Note: the PDK is modified. The flow below ran on ASAP7 with modified .lib files, in which the cells' delays, pin capacitances and power were randomly rescaled. The results are therefore not those of the original ASAP7. The other PDK files (.lef, .gds, wire RC) are unchanged.

$ cat src/rtl/sensor_debounce.sv
`default_nettype none
// ============================================================================
// Module   : sensor_debounce
// Brief    : Two-channel synchroniser + debounce filter for raw gate sensors,
//            with edge pulses and a shared saturating glitch counter.
// Revision : 1.0 - initial release
// ============================================================================
module sensor_debounce #(
    parameter int SYNC_STAGES = 2,
    parameter int DB_CYCLES   = 4,
    parameter int GCNT_W      = 8
) (
    input  logic              clk,
    input  logic              reset,
    input  logic              a_raw,
    input  logic              b_raw,
    output logic              a,
    output logic              b,
    output logic              a_edge,
    output logic              b_edge,
    output logic [GCNT_W-1:0] glitch_count
);

    localparam int                c_CNT_W = $clog2(DB_CYCLES + 1);
    localparam logic [c_CNT_W-1:0] c_LAST  = c_CNT_W'(DB_CYCLES - 1);
    localparam logic [GCNT_W-1:0]  c_GMAX  = {GCNT_W{1'b1}};

    logic [1:0] w_raw;
    logic [1:0] w_stable;
    logic [1:0] w_edge;
    logic [1:0] w_glitch;

    assign w_raw = {b_raw, a_raw};

    for (genvar g = 0; g < 2; g++) begin : g_chan
        logic [SYNC_STAGES-1:0] r_sync;
        logic [c_CNT_W-1:0]     r_cnt;
        logic                   r_stable;
        logic                   r_edge;
        logic                   w_s;

        assign w_s = r_sync[SYNC_STAGES-1];

        always_ff @(posedge clk or posedge reset) begin
            if (reset) begin
                r_sync   <= '0;
                r_cnt    <= '0;
                r_stable <= 1'b0;
                r_edge   <= 1'b0;
            end else begin
                r_sync <= {r_sync[SYNC_STAGES-2:0], w_raw[g]};
                r_edge <= 1'b0;
                if (w_s == r_stable) begin
                    r_cnt <= '0;
                end else if (r_cnt == c_LAST) begin
                    r_stable <= w_s;
                    r_cnt    <= '0;
                    r_edge   <= 1'b1;
                end else begin
                    r_cnt <= r_cnt + c_CNT_W'(1);
                end
            end
        end

        // A candidate that falls back before acceptance leaves a nonzero count behind.
        assign w_glitch[g] = (w_s == r_stable) && (r_cnt != '0);
        assign w_stable[g] = r_stable;
        assign w_edge[g]   = r_edge;
    end

    logic [1:0]        w_inc;
    logic [GCNT_W:0]   w_sum;
    logic [GCNT_W-1:0] r_gcnt;

    assign w_inc = {1'b0, w_glitch[0]} + {1'b0, w_glitch[1]};
    assign w_sum = {1'b0, r_gcnt} + (GCNT_W+1)'(w_inc);

    always_ff @(posedge clk or posedge reset) begin
        if (reset) begin
            r_gcnt <= '0;
        end else if (w_sum[GCNT_W]) begin
            r_gcnt <= c_GMAX;
        end else begin
            r_gcnt <= w_sum[GCNT_W-1:0];
        end
    end

    assign a            = w_stable[0];
    assign b            = w_stable[1];
    assign a_edge       = w_edge[0];
    assign b_edge       = w_edge[1];
    assign glitch_count = r_gcnt;

endmodule
`default_nettype wire

$ cat config.mk
export PLATFORM = asap7
export DESIGN_NAME = sensor_debounce
export DESIGN_NICKNAME = d
export VERILOG_FILES = /design/src/rtl/sensor_debounce.sv
export SDC_FILE = /design/constraint.sdc
export NUM_CORES = 1
export LEC_CHECK = 0
export BC_NLDM_LIB_FILES = /design/modified/asap7sc7p5t_AO_RVT_FF_nldm_211120.lib /design/modified/asap7sc7p5t_INVBUF_RVT_FF_nldm_220122.lib /design/modified/asap7sc7p5t_OA_RVT_FF_nldm_211120.lib /design/modified/asap7sc7p5t_SIMPLE_RVT_FF_nldm_211120.lib /design/modified/asap7sc7p5t_SEQ_RVT_FF_nldm_220123.lib
export BUFFER_PORTS_ARGS = -buffer_cell BUFx2_ASAP7_75t_R
export CORE_AREA = 1 1 6.7 6.9
export CORNER = BC
export CTS_CLUSTER_SIZE = 16
export DETAILED_ROUTE_END_ITERATION = 7
export DIE_AREA = 0 0 7.7 7.9
export PLACE_DENSITY = 0.65
export SYNTH_ARGS = -nofsm -noshare
export SYNTH_HDL_FRONTEND = slang
export SYNTH_SLANG_ARGS = --single-unit
$ cat constraint.sdc
# times in ps, capacitances in fF
create_clock -name clk -period 1136 [get_ports clk]
set_input_delay 113.6 -clock clk [delete_from_list [all_inputs] [get_ports clk]]
set_output_delay 113.6 -clock clk [all_outputs]
set_load 5 [all_outputs]
$ cat asap7_excerpts/config.mk
# From asap7/config.mk (excerpt)
# The design's config.mk overrides what is set with ?=.
export DONT_USE_CELLS          = *x1p*_ASAP7* *xp*_ASAP7*
export DONT_USE_CELLS          += SDF* ICG*
export PLACE_DENSITY ?= 0.60
export MIN_ROUTING_LAYER       ?= M2
export MIN_CLK_ROUTING_LAYER   ?= M4
export MAX_ROUTING_LAYER       ?= M7
$ cat asap7_excerpts/tech.lef
# From asap7/lef/asap7_tech_1x_201209.lef (excerpt)
LAYER M2
  TYPE ROUTING ;
  DIRECTION HORIZONTAL ;
  WIDTH 0.018 ;
  PITCH 0.045 0.036 ;
END M2
LAYER M3
  TYPE ROUTING ;
  DIRECTION VERTICAL ;
  PITCH 0.036 ;
  WIDTH 0.018 ;
END M3
LAYER M4
  TYPE ROUTING ;
  DIRECTION HORIZONTAL ;
  PITCH 0.048 ;
  WIDTH 0.024 ;
END M4
LAYER M5
  TYPE ROUTING ;
  DIRECTION VERTICAL ;
  PITCH 0.048 ;
  WIDTH 0.024 ;
END M5
LAYER M6
  TYPE ROUTING ;
  DIRECTION HORIZONTAL ;
  PITCH 0.064 ;
  WIDTH 0.032 ;
END M6
LAYER M7
  TYPE ROUTING ;
  DIRECTION VERTICAL ;
  PITCH 0.064 ;
  WIDTH 0.032 ;
  TYPE ROUTING ;
  DIRECTION VERTICAL ;
END M7
# From asap7/lef/asap7sc7p5t_28_R_1x_220121a.lef (excerpt)
SITE asap7sc7p5t
  CLASS CORE ;
  SIZE 0.054 BY 0.270 ;
END asap7sc7p5t
$ cat asap7_excerpts/setRC.tcl
# From asap7/setRC.tcl (excerpt)
# Resistance in kohm and capacitance in fF, per um of wire. Final timing uses extracted values instead.
set_layer_rc -layer M2 -resistance 4.62311E-02 -capacitance 1.84542E-01
set_layer_rc -layer M3 -resistance 3.63251E-02 -capacitance 1.53955E-01
set_layer_rc -layer M4 -resistance 2.03083E-02 -capacitance 1.89434E-01
set_layer_rc -layer M5 -resistance 1.93005E-02 -capacitance 1.71593E-01
set_layer_rc -layer M6 -resistance 1.18619E-02 -capacitance 1.76146E-01
set_layer_rc -layer M7 -resistance 1.25311E-02 -capacitance 1.47030E-01
set_wire_rc -signal -resistance 3.23151E-02 -capacitance 1.73323E-01
set_wire_rc -clock -resistance 5.13971E-02 -capacitance 1.44549E-01
$ cat asap7_excerpts/modified/cells.lib
/* Modified .lib (not the original ASAP7 values) */
/* Excerpt of the modified library that the flow read. Cells: for some kinds of gate, the type with
   the most total area after synthesis. Some cells of the worst setup path after synthesis are
   included. Some of that path's arcs have their delay table, with only the index points near the
   path's slews and loads. Where several tables fit an arc's edges, the slowest sets its delay;
   tables that set no delay on this path are left out. The other tables are samples, cut to their
   first index points. All files have the units and conditions of the first. Everything else is left
   out. */
/* /design/modified/asap7sc7p5t_AO_RVT_FF_nldm_211120.lib (modified) */
library (asap7sc7p5t_AO_RVT_FF_nldm_211120) {
  delay_model : table_lookup;
  capacitive_load_unit (1,ff);
  leakage_power_unit : "1pW";
  time_unit : "1ps";
  voltage_unit : "1V";
  nom_voltage : 0.77;
  lu_table_template (delay_template_7x7_x1) {
    variable_1 : input_net_transition;
    variable_2 : total_output_net_capacitance;
  }
  cell (AOI21x1_ASAP7_75t_R) {
    area : 0.11664;
    leakage_power () {
      value : 48.4756;
    }
    pin (Y) {
      direction : output;
      function : "(!A1 * !B) + (!A2 * !B)";
      timing () {
        related_pin : "A1";
        timing_sense : negative_unate;
        timing_type : combinational;
        cell_rise (delay_template_7x7_x1) {
          index_1 ("5, 10");
          index_2 ("0.36, 0.72");
          values ( \
            "9.13125, 10.7167", \
            "10.5698, 12.3323" \
          );
        }
      }
    }
    pin (A1) {
      direction : input;
      capacitance : 1.1654;
    }
    pin (A2) {
      direction : input;
      capacitance : 1.02438;
    }
    pin (B) {
      direction : input;
      capacitance : 1.16712;
    }
  }
}
/* /design/modified/asap7sc7p5t_INVBUF_RVT_FF_nldm_220122.lib (modified) */
library (asap7sc7p5t_INVBUF_RVT_FF_nldm_211120) {
  lu_table_template (delay_template_7x7_x1) {
    variable_1 : input_net_transition;
    variable_2 : total_output_net_capacitance;
  }
  power_lut_template (power_template_7x7_x1) {
    variable_1 : input_transition_time;
    variable_2 : total_output_net_capacitance;
  }
  cell (INVx1_ASAP7_75t_R) {
    area : 0.04374;
    leakage_power () {
      value : 34.8993;
    }
    pin (Y) {
      direction : output;
      function : "!A";
      timing () {
        related_pin : "A";
        timing_sense : negative_unate;
        timing_type : combinational;
        cell_rise (delay_template_7x7_x1) {
          index_1 ("5, 10, 20");
          index_2 ("0.72, 1.44");
          values ( \
            "5.92027, 8.17137", \
            "7.60503, 10.0883", \
            "9.98929, 13.2878" \
          );
        }
      }
      internal_power () {
        related_pin : "A";
        rise_power (power_template_7x7_x1) {
          index_1 ("5, 10, 20");
          index_2 ("0.72, 1.44");
          values ( \
            "0.110841, 0.114156", \
            "0.106721, 0.108716", \
            "0.10816, 0.10894" \
          );
        }
      }
    }
    pin (A) {
      direction : input;
      capacitance : 0.806785;
    }
  }
}
/* /design/modified/asap7sc7p5t_OA_RVT_FF_nldm_211120.lib (modified) */
library (asap7sc7p5t_OA_RVT_FF_nldm_211120) {
  lu_table_template (delay_template_7x7_x1) {
    variable_1 : input_net_transition;
    variable_2 : total_output_net_capacitance;
  }
  cell (OA211x2_ASAP7_75t_R) {
    area : 0.11664;
    leakage_power () {
      value : 102.179;
    }
    pin (Y) {
      direction : output;
      function : "(A1 * B * C) + (A2 * B * C)";
      timing () {
        related_pin : "A1";
        timing_sense : positive_unate;
        timing_type : combinational;
        cell_rise (delay_template_7x7_x1) {
          index_1 ("5, 10, 20");
          index_2 ("1.44, 2.88, 5.76");
          values ( \
            "21.6821, 24.9127, 30.2485", \
            "23.2721, 26.3956, 31.757", \
            "26.3336, 29.5328, 34.8741" \
          );
        }
      }
    }
    pin (A1) {
      direction : input;
      capacitance : 0.638576;
    }
    pin (A2) {
      direction : input;
      capacitance : 0.673094;
    }
    pin (B) {
      direction : input;
      capacitance : 0.51568;
    }
    pin (C) {
      direction : input;
      capacitance : 0.527768;
    }
  }
}
/* /design/modified/asap7sc7p5t_SIMPLE_RVT_FF_nldm_211120.lib (modified) */
library (asap7sc7p5t_SIMPLE_RVT_FF_nldm_250407) {
  lu_table_template (delay_template_7x7) {
    variable_1 : input_net_transition;
    variable_2 : total_output_net_capacitance;
  }
  power_lut_template (power_template_7x7) {
    variable_1 : input_transition_time;
    variable_2 : total_output_net_capacitance;
  }
  cell (AND3x1_ASAP7_75t_R) {
    area : 0.08748;
    cell_leakage_power : 34.1756;
    leakage_power () {
      value : 34.1756;
    }
    pin (Y) {
      direction : output;
      function : "(A * B * C)";
      timing () {
        related_pin : "A";
        timing_sense : positive_unate;
        timing_type : combinational;
        cell_rise (delay_template_7x7) {
          index_1 ("5, 10");
          index_2 ("0.72, 1.44");
          values ( \
            "17.4775, 20.318", \
            "18.8708, 21.6956" \
          );
        }
      }
    }
    pin (A) {
      direction : input;
      capacitance : 0.777453;
    }
    pin (B) {
      direction : input;
      capacitance : 0.728812;
    }
    pin (C) {
      direction : input;
      capacitance : 0.768046;
    }
  }
  cell (FAx1_ASAP7_75t_R) {
    area : 0.20412;
    cell_leakage_power : 117.798;
    leakage_power () {
      value : 117.798;
    }
    pin (CON) {
      direction : output;
      function : "(!A * !B) + (!A * !CI) + (!B * !CI)";
      timing () {
        related_pin : "B";
        timing_sense : negative_unate;
        timing_type : combinational;
        when : "(A * !CI)";
        cell_fall (delay_template_7x7) {
          index_1 ("20, 40");
          index_2 ("1.44, 2.88, 5.76");
          values ( \
            "32.2567, 42.1024, 61.3399", \
            "40.5928, 51.892, 71.4173" \
          );
        }
      }
    }
    pin (SN) {
      direction : output;
      function : "(A * B * !CI) + (A * !B * CI) + (!A * B * CI) + (!A * !B * !CI)";
    }
    pin (A) {
      direction : input;
      capacitance : 2.41107;
    }
    pin (B) {
      direction : input;
      capacitance : 2.64554;
    }
    pin (CI) {
      direction : input;
      capacitance : 1.94852;
    }
  }
  cell (NAND2x1_ASAP7_75t_R) {
    area : 0.08748;
    cell_leakage_power : 45.2741;
    leakage_power () {
      value : 45.2741;
    }
    pin (Y) {
      direction : output;
      function : "(!A) + (!B)";
      timing () {
        related_pin : "A";
        timing_sense : negative_unate;
        timing_type : combinational;
        cell_rise (delay_template_7x7) {
          index_1 ("10, 20, 40, 80");
          index_2 ("0.72, 1.44");
          values ( \
            "10.991, 13.3476", \
            "14.3843, 17.1884", \
            "19.2962, 22.8999", \
            "26.4737, 31.2006" \
          );
        }
      }
    }
    pin (A) {
      direction : input;
      capacitance : 0.917133;
    }
    pin (B) {
      direction : input;
      capacitance : 0.918467;
    }
  }
  cell (NOR2x1_ASAP7_75t_R) {
    area : 0.08748;
    cell_leakage_power : 29.8174;
    leakage_power () {
      value : 29.8174;
    }
    pin (Y) {
      direction : output;
      function : "(!A * !B)";
      timing () {
        related_pin : "A";
        timing_sense : negative_unate;
        timing_type : combinational;
        cell_rise (delay_template_7x7) {
          index_1 ("10, 20, 40, 80");
          index_2 ("0.72, 1.44, 2.88, 5.76");
          values ( \
            "13.4417, 16.7155, 22.9517, 35.2574", \
            "16.0786, 19.9819, 26.9113, 39.332", \
            "19.6224, 24.4251, 32.7153, 46.8568", \
            "23.7456, 30.1695, 40.7097, 57.9247" \
          );
        }
      }
    }
    pin (A) {
      direction : input;
      capacitance : 1.06765;
    }
    pin (B) {
      direction : input;
      capacitance : 1.08211;
    }
  }
  cell (OR4x2_ASAP7_75t_R) {
    area : 0.11664;
    cell_leakage_power : 102.855;
    leakage_power () {
      value : 102.855;
    }
    pin (Y) {
      direction : output;
      function : "(A) + (B) + (C) + (D)";
      timing () {
        related_pin : "C";
        timing_sense : positive_unate;
        timing_type : combinational;
        cell_fall (delay_template_7x7) {
          index_1 ("20, 40");
          index_2 ("1.44, 2.88");
          values ( \
            "61.1273, 67.0545", \
            "67.2399, 73.1788" \
          );
        }
      }
    }
    pin (A) {
      direction : input;
      capacitance : 0.617536;
    }
    pin (B) {
      direction : input;
      capacitance : 0.577132;
    }
    pin (C) {
      direction : input;
      capacitance : 0.574982;
    }
    pin (D) {
      direction : input;
      capacitance : 0.591932;
    }
  }
  cell (TIEHIx1_ASAP7_75t_R) {
    area : 0.04374;
    cell_leakage_power : 0.501611;
    leakage_power () {
      value : 0.501611;
    }
    pin (H) {
      direction : output;
      function : "1";
    }
  }
  cell (XOR2x2_ASAP7_75t_R) {
    area : 0.16038;
    cell_leakage_power : 149.834;
    leakage_power () {
      value : 149.834;
    }
    pin (Y) {
      direction : output;
      function : "(A * !B) + (!A * B)";
      timing () {
        related_pin : "A";
        timing_sense : positive_unate;
        timing_type : combinational;
        when : "!B";
        cell_fall (delay_template_7x7) {
          index_1 ("20, 40");
          index_2 ("2.88, 5.76");
          values ( \
            "45.8172, 53.266", \
            "55.443, 63.0138" \
          );
        }
      }
      internal_power () {
        related_pin : "B";
        rise_power (power_template_7x7) {
          index_1 ("5, 10");
          index_2 ("1.44, 2.88, 5.76");
          values ( \
            "1.23394, 1.24683, 1.26809", \
            "1.22225, 1.23775, 1.25457" \
          );
        }
      }
    }
    pin (A) {
      direction : input;
      capacitance : 1.23482;
    }
    pin (B) {
      direction : input;
      capacitance : 1.34136;
    }
  }
}
/* /design/modified/asap7sc7p5t_SEQ_RVT_FF_nldm_220123.lib (modified) */
library (asap7sc7p5t_SEQ_RVT_FF_nldm_220123) {
  lu_table_template (delay_template_7x7) {
    variable_1 : input_net_transition;
    variable_2 : total_output_net_capacitance;
  }
  power_lut_template (passive_power_template_7x1) {
    variable_1 : input_transition_time;
  }
  cell (DFFASRHQNx1_ASAP7_75t_R) {
    area : 0.37908;
    leakage_power () {
      value : 144.91;
    }
    pin (QN) {
      direction : output;
      function : "IQN";
      timing () {
        related_pin : "CLK";
        timing_sense : non_unate;
        timing_type : rising_edge;
        cell_fall (delay_template_7x7) {
          index_1 ("5, 10, 20");
          index_2 ("1.44, 2.88");
          values ( \
            "51.3597, 59.3809", \
            "53.3119, 61.334", \
            "56.8629, 64.8959" \
          );
        }
      }
    }
    pin (CLK) {
      direction : input;
      capacitance : 0.452837;
      internal_power () {
        when : "(!D * !RESETN * !SETN * !QN)";
        rise_power (passive_power_template_7x1) {
          index_1 ("5, 10, 20");
          values ( \
            "0.250875, 0.247245, 0.243729" \
          );
        }
      }
    }
    pin (D) {
      direction : input;
      capacitance : 0.561086;
    }
    pin (RESETN) {
      direction : input;
      capacitance : 0.722618;
    }
    pin (SETN) {
      direction : input;
      capacitance : 1.04801;
    }
    ff (IQN,IQNN) {
      clear : "!SETN";
      clocked_on : "CLK";
      next_state : "!D";
      preset : "!RESETN";
    }
  }
}
The following results are with the modified .lib, not the original.
Word level (Yosys, flattened, before mapping)
Index checks and enable logic that the tools add are counted.

storage, ports and cells
  register bits = 22
  input port bits = 4
  output and inout port bits = 12
  word-level logic and storage cells = 34

operators by class
  $add $sub $neg = 4
  eq/ne operators = 4
  mux-type cells = 9
  bitwise gates (word level) = 2
  reductions and logical operators = 6

operator list
  cell                                            count
  2-to-1 mux 3 bit                                4
  adder 8 x 2 -> 9 bit                            1
  2-to-1 mux 8 bit                                1
  adder 3 x 1 -> 3 bit (second input constant)    2
  == test 3 x 2 -> 1 bit (second input constant)  2
  nonzero test 3 bit                              2
  2-to-1 mux 1 bit                                4
  AND reduction 2 bit                             2
  adder 1 x 1 -> 2 bit                            1
  == test 1 bit                                   2
  logical AND 1 bit                               2
  inverter 1 bit                                  2

Logic depth before layout (Yosys ltp)
  depth in word-level cells = 5
  depth in mapped cells = 6
  depth with buffers taken out = 6

Worst setup path before layout
OpenSTA, ideal clock, no wires.

  path kind = reg2reg
  start point = reg g_chan[0].r_sync[1]
  end point = reg r_gcnt[1], in the netlist glitch_count[1]
  setup time = 19.6 ps
  arrival time = 357.7 ps
  required time = 1116.4 ps
  path slack = 758.6 ps
  stages on the path, launching flop included = 7
  buffers on the path = 0
  clock period less this slack = 377.4 ps
  cells stage by stage = DFFASRHQNx1 > XOR2x2 > NOR2x1 > FAx1 > OR4x2 > OR4x2 > NAND2x1

between the ends
  cells in the longest elaborated chain, start to end = 5

RTL lines
  item                    line  RTL
  start, declared         36    logic [SYNC_STAGES-1:0] r_sync;
  start signal, assigned  51    r_sync <= {r_sync[SYNC_STAGES-2:0], w_raw[g]};
  == test 1 bit           66    assign w_glitch[g] = (w_s == r_stable) && (r_cnt != '0);
  logical AND 1 bit       66
  adder 1 x 1 -> 2 bit    75    assign w_inc = {1'b0, w_glitch[0]} + {1'b0, w_glitch[1]};
  adder 8 x 2 -> 9 bit    76    assign w_sum = {1'b0, r_gcnt} + (GCNT_W+1)'(w_inc);
  2-to-1 mux 8 bit        81    end else if (w_sum[GCNT_W]) begin
  end signal, assigned    82    r_gcnt <= c_GMAX;
  end signal, assigned    84    r_gcnt <= w_sum[GCNT_W-1:0];
  end, declared           73    logic [GCNT_W-1:0] r_gcnt;

No other way between the ends.
A chain may end at the register's enable or synchronous reset.

Final worst setup path
  start point = reg g_chan[0].r_sync[1]
  end point = reg r_gcnt[4], in the netlist glitch_count[4]

Same word-level chain as after synthesis.

Use of the excerpt's cells after synthesis
instances and area
  cell                          count  total area (um^2)
  DFFASRHQNx1                   22     8.340
  INVx1                         17     0.744
  XOR2x2                        4      0.642
  NOR2x1                        7      0.612
  AND3x1                        6      0.525
  AOI21x1                       3      0.350
  NAND2x1                       4      0.350
  OR4x2                         3      0.350
  OA211x2                       2      0.233
  FAx1                          1      0.204
  TIEHIx1                       1      0.044
  types not in the excerpt (8)  15     1.575
  all cells                     85     13.968

Slew, load and delay along the worst setup path after synthesis
OpenSTA, ideal clock, no wires.

launch
  path kind = reg2reg
  clock arrival at the launching flip-flop = 0.0 ps

arcs
  cell         timing arc  transitions   slew at the input (ps)  fanout  load (fF)  cell delay (ps)
  DFFASRHQNx1  CLK to QN   rise to fall  0.0                     2       2.01       52.6
  XOR2x2       A to Y      fall to fall  28.1                    5       3.65       51.7
  NOR2x1       A to Y      fall to rise  25.0                    1       2.64       27.2
  FAx1         B to CON    rise to fall  34.6                    4       3.61       54.2
  OR4x2        D to Y      fall to fall  78.4                    6       4.53       84.5
  OR4x2        C to Y      fall to fall  38.1                    3       2.70       71.8
  NAND2x1      A to Y      fall to rise  28.4                    1       0.56       15.8

end of the path
  arrival time = 357.7 ps
  required time = 1116.4 ps
  path slack = 758.6 ps

The following results are with the modified .lib, not the original.
==> run_results.csv <==
group,metric,value,unit
die,io_pins,16,
placed_design,portBuffers,15,
synthesis,yosys.area.top_type_share,59.7,%
timing,hold_viol_final,0,
timing,min_period,400,ps
power,powerDensity,6060,nW/um^2
timing,setup_tns,0,ps
power,p_leak,5.66,nW
synthesis,yosysUniqueCellTypes,19,
timing,skew,4.75,ps
timing,slew_viol_final,0,
die,fp.dieW,7.70,um
timing,worstMarginPinSlew,138,ps
layout,multi_input_area,4.84,um^2
layout,syn_to_final_growth,25.2,%
routing,wl_m2,73,um
clock_network,htreeDepth,1,
placed_design,dp_slack,746,ps
global_routing,grt_pass1_vias,819,
timing,post-route-period-util,35.2,%
setup_path,critPathKind,"reg -> reg",
clock_network,ctsHoldBuffers,0,
global_routing,grt-ovfl-total,0,
global_routing,grt.total_usage,4.35,%
die,num_rows,21,
synthesis,yosysSeqAreaShare,59.7,%
power,ir_drop,2.80,mV
layout,seq_area,8.34,um^2
setup_path,crit_arrival,434,ps
hold_path,worstHoldPathType,"reg -> reg",
layout,fillers,182,
routing,drc,0,
global_routing,grt_pass1_wl,331,um
placed_design,dpl.hpwl,153,um
routing,drt-initial-drc-count,9,
synthesis,synth_top_area_cell,"DFFASRHQNx1",
timing,rsz0062_at_grt,"no",
synthesis,ys_ff_latch,22,
timing,max_slew_margin,57.0,%
clock_network,cts.sinks,22,
clock_network,cts_setup_buffers,0,
synthesis,yosysWarnings,1,
clock_network,cts_buffer_depth,2,
clock_network,cts_resized,0,
clock_network,clkSlewWorstSetupHoldPaths,39,ps
clock_network,cts-buffers-inserted,3,
routing,drt-pass1-iter-count,2,
layout,utilization,54.4,%
routing,antenna_left,0,
routing,vias,833,
routing,wl_per_cell,1.19,um
die,die_h,7.90,um
clock_network,worstSkewPairLatency,52,ps
setup_path,worstPathRequired,1171,ps
layout,diodes,0,
routing,route.m3.wl,96,um
synthesis,syn_area_per_cell,0.164,um^2
routing,vias_per_cell,4.99,
routing,wl,198,um
synthesis,syn-cell-area,14.0,um^2
global_routing,grt_max_degree,23,
layout,fin_nets,131,
routing,wl_m4,16,um
outcome,status,"finished clean",
die,fp.dieArea,60.8,um^2
clock_network,cts_tree,"done",
setup_path,path_max_fanout,6,
die,design.core.area,32.1,um^2
synthesis,synthCells,85,
setup_path,endpoint_kind,"flop",
layout,drive_gt1_share,30.4,%
placed_design,globalplace.congestion,0.463,
synthesis,synth_area_leaders,"DFFASRHQNx1 60%, INVx1 5.3%, XOR2x2 4.6%",
setup_path,cp-start-kind,"flop",
flow_run,maxCapViolCount,0,
timing,setup_violations,0,
clock_network,ctsRootBufferMaster,"BUFx2",
timing,fmax,2500,MHz
die,initial_core_util,43.4,%
timing,setup_slack,736,ps
-- per-layer routing --
| layer | vias to the layer above | global-route usage (%) | share of wire [%] |
|---|---|---|---|
| M4 | 15 | 1.85 | 8.1 |
| M2 | 463 | 8.42 | 37 |
| M7 | - | 0 | 0 |
| M3 | 33 | 8.58 | 48 |
| M1 | 322 | - | - |
| M6 | 0 | 0 | 0 |
| M5 | 0 | 2.67 | 5.6 |
-- cells by family after synthesis --
family | Yosys count | share of synthesized area (%)
compound gates | 11 | 8.77
xor+xnor | 6 | 6.89
fa+ha+maj | 1 | 1.46
buf+inv | 17 | 5.32
flops | 22 | 59.7
other cells | 1 | 0.313
simple gates | 27 | 17.5
-- registers in the layout (all words and copies together), names as in the netlist --
register and count:
g_chan.r_sync 4, g_chan.r_cnt 6, a_edge 1, b 1, b_edge 1, a 1
glitch_count 8
-- placed cells by master, fill, tap and decap left out --
cell,instances
DFFASRHQNx1,22
TIEHIx1,22
BUFx2,18
INVx1,17
NOR2x1,7
AND3x1,6
XOR2x2,4
AND2x2,4
NAND2x1,4
OR4x2,3
AOI21x1,3
OR2x2,2
OA21x2,2
XNOR2x2,2
AO32x1,2
OA211x2,2
OR3x1,1
OAI21x1,1
AO21x1,1
FAx1,1
INVx2,1
-- worst max-delay path: stages (launching register included) --
cell         delay [ps]
DFFASRHQNx1          65
XOR2x2               53
NOR2x1               28
FAx1                 57
OR4x2                86
OR4x2                74
NAND2x1              16
-- through the flow --
step / hold slack [ps] / cells / total power, mW / instance area [um^2]
after floorplan: 39.7 / 106 / 0.0854 / 14.9
after global placement: 40.8 / 163 / 0.0948 / 17.2
after detailed placement: 41.4 / 163 / 0.0953 / 17.2
after CTS: 41.1 / 167 / 0.107 / 17.5
after global routing: 41.7 / 167 / 0.110 / 17.5
final: 40.8 / 167 / 0.106 / 17.5
-- area by class of cell --
cell class	count	share of cell area, %
Multi-Input combinational cell	45	27.7
Inverter	17	4.25
Sequential cell	22	47.7
Timing Repair Buffer	15	6.26
Clock inverter	1	0.334
Clock buffer	3	1.25
Tap cell	42	7.01
Tie cell	22	5.50
-- cell usage after synthesis --
library cell	instances
AND2x2	4
AND3x1	6
AO21x1	1
AO32x1	2
AOI21x1	3
DFFASRHQNx1	22
FAx1	1
INVx1	17
NAND2x1	4
NOR2x1	7
OA211x2	2
OA21x2	2
OAI21x1	1
OR2x2	2
OR3x1	1
OR4x2	3
TIEHIx1	1
XNOR2x2	2
XOR2x2	4
-- worst paths after layout --
path                                     start  slack [ps]                   to  cells after the start
hold / removal             g_chan[0].r_sync[0]          41  g_chan[0].r_sync[1]                      1
setup / recovery           g_chan[0].r_sync[1]         736      glitch_count[4]                      6
hold reg to reg            g_chan[0].r_sync[0]          41  g_chan[0].r_sync[1]                      1
setup reg to reg           g_chan[0].r_sync[1]         736      glitch_count[4]                      6
min in group asynchronous                reset          84               a_edge                      2
max in group asynchronous                reset        1020      glitch_count[7]                      2
-- power breakdown --
group          internal, mW  leakage (nW)  switching (mW)
Sequential           0.0281          1.88          0.0104
Clock               0.00321         0.114         0.00857
Combinational        0.0248          3.66          0.0309
Power figures use the tool's default switching activity.
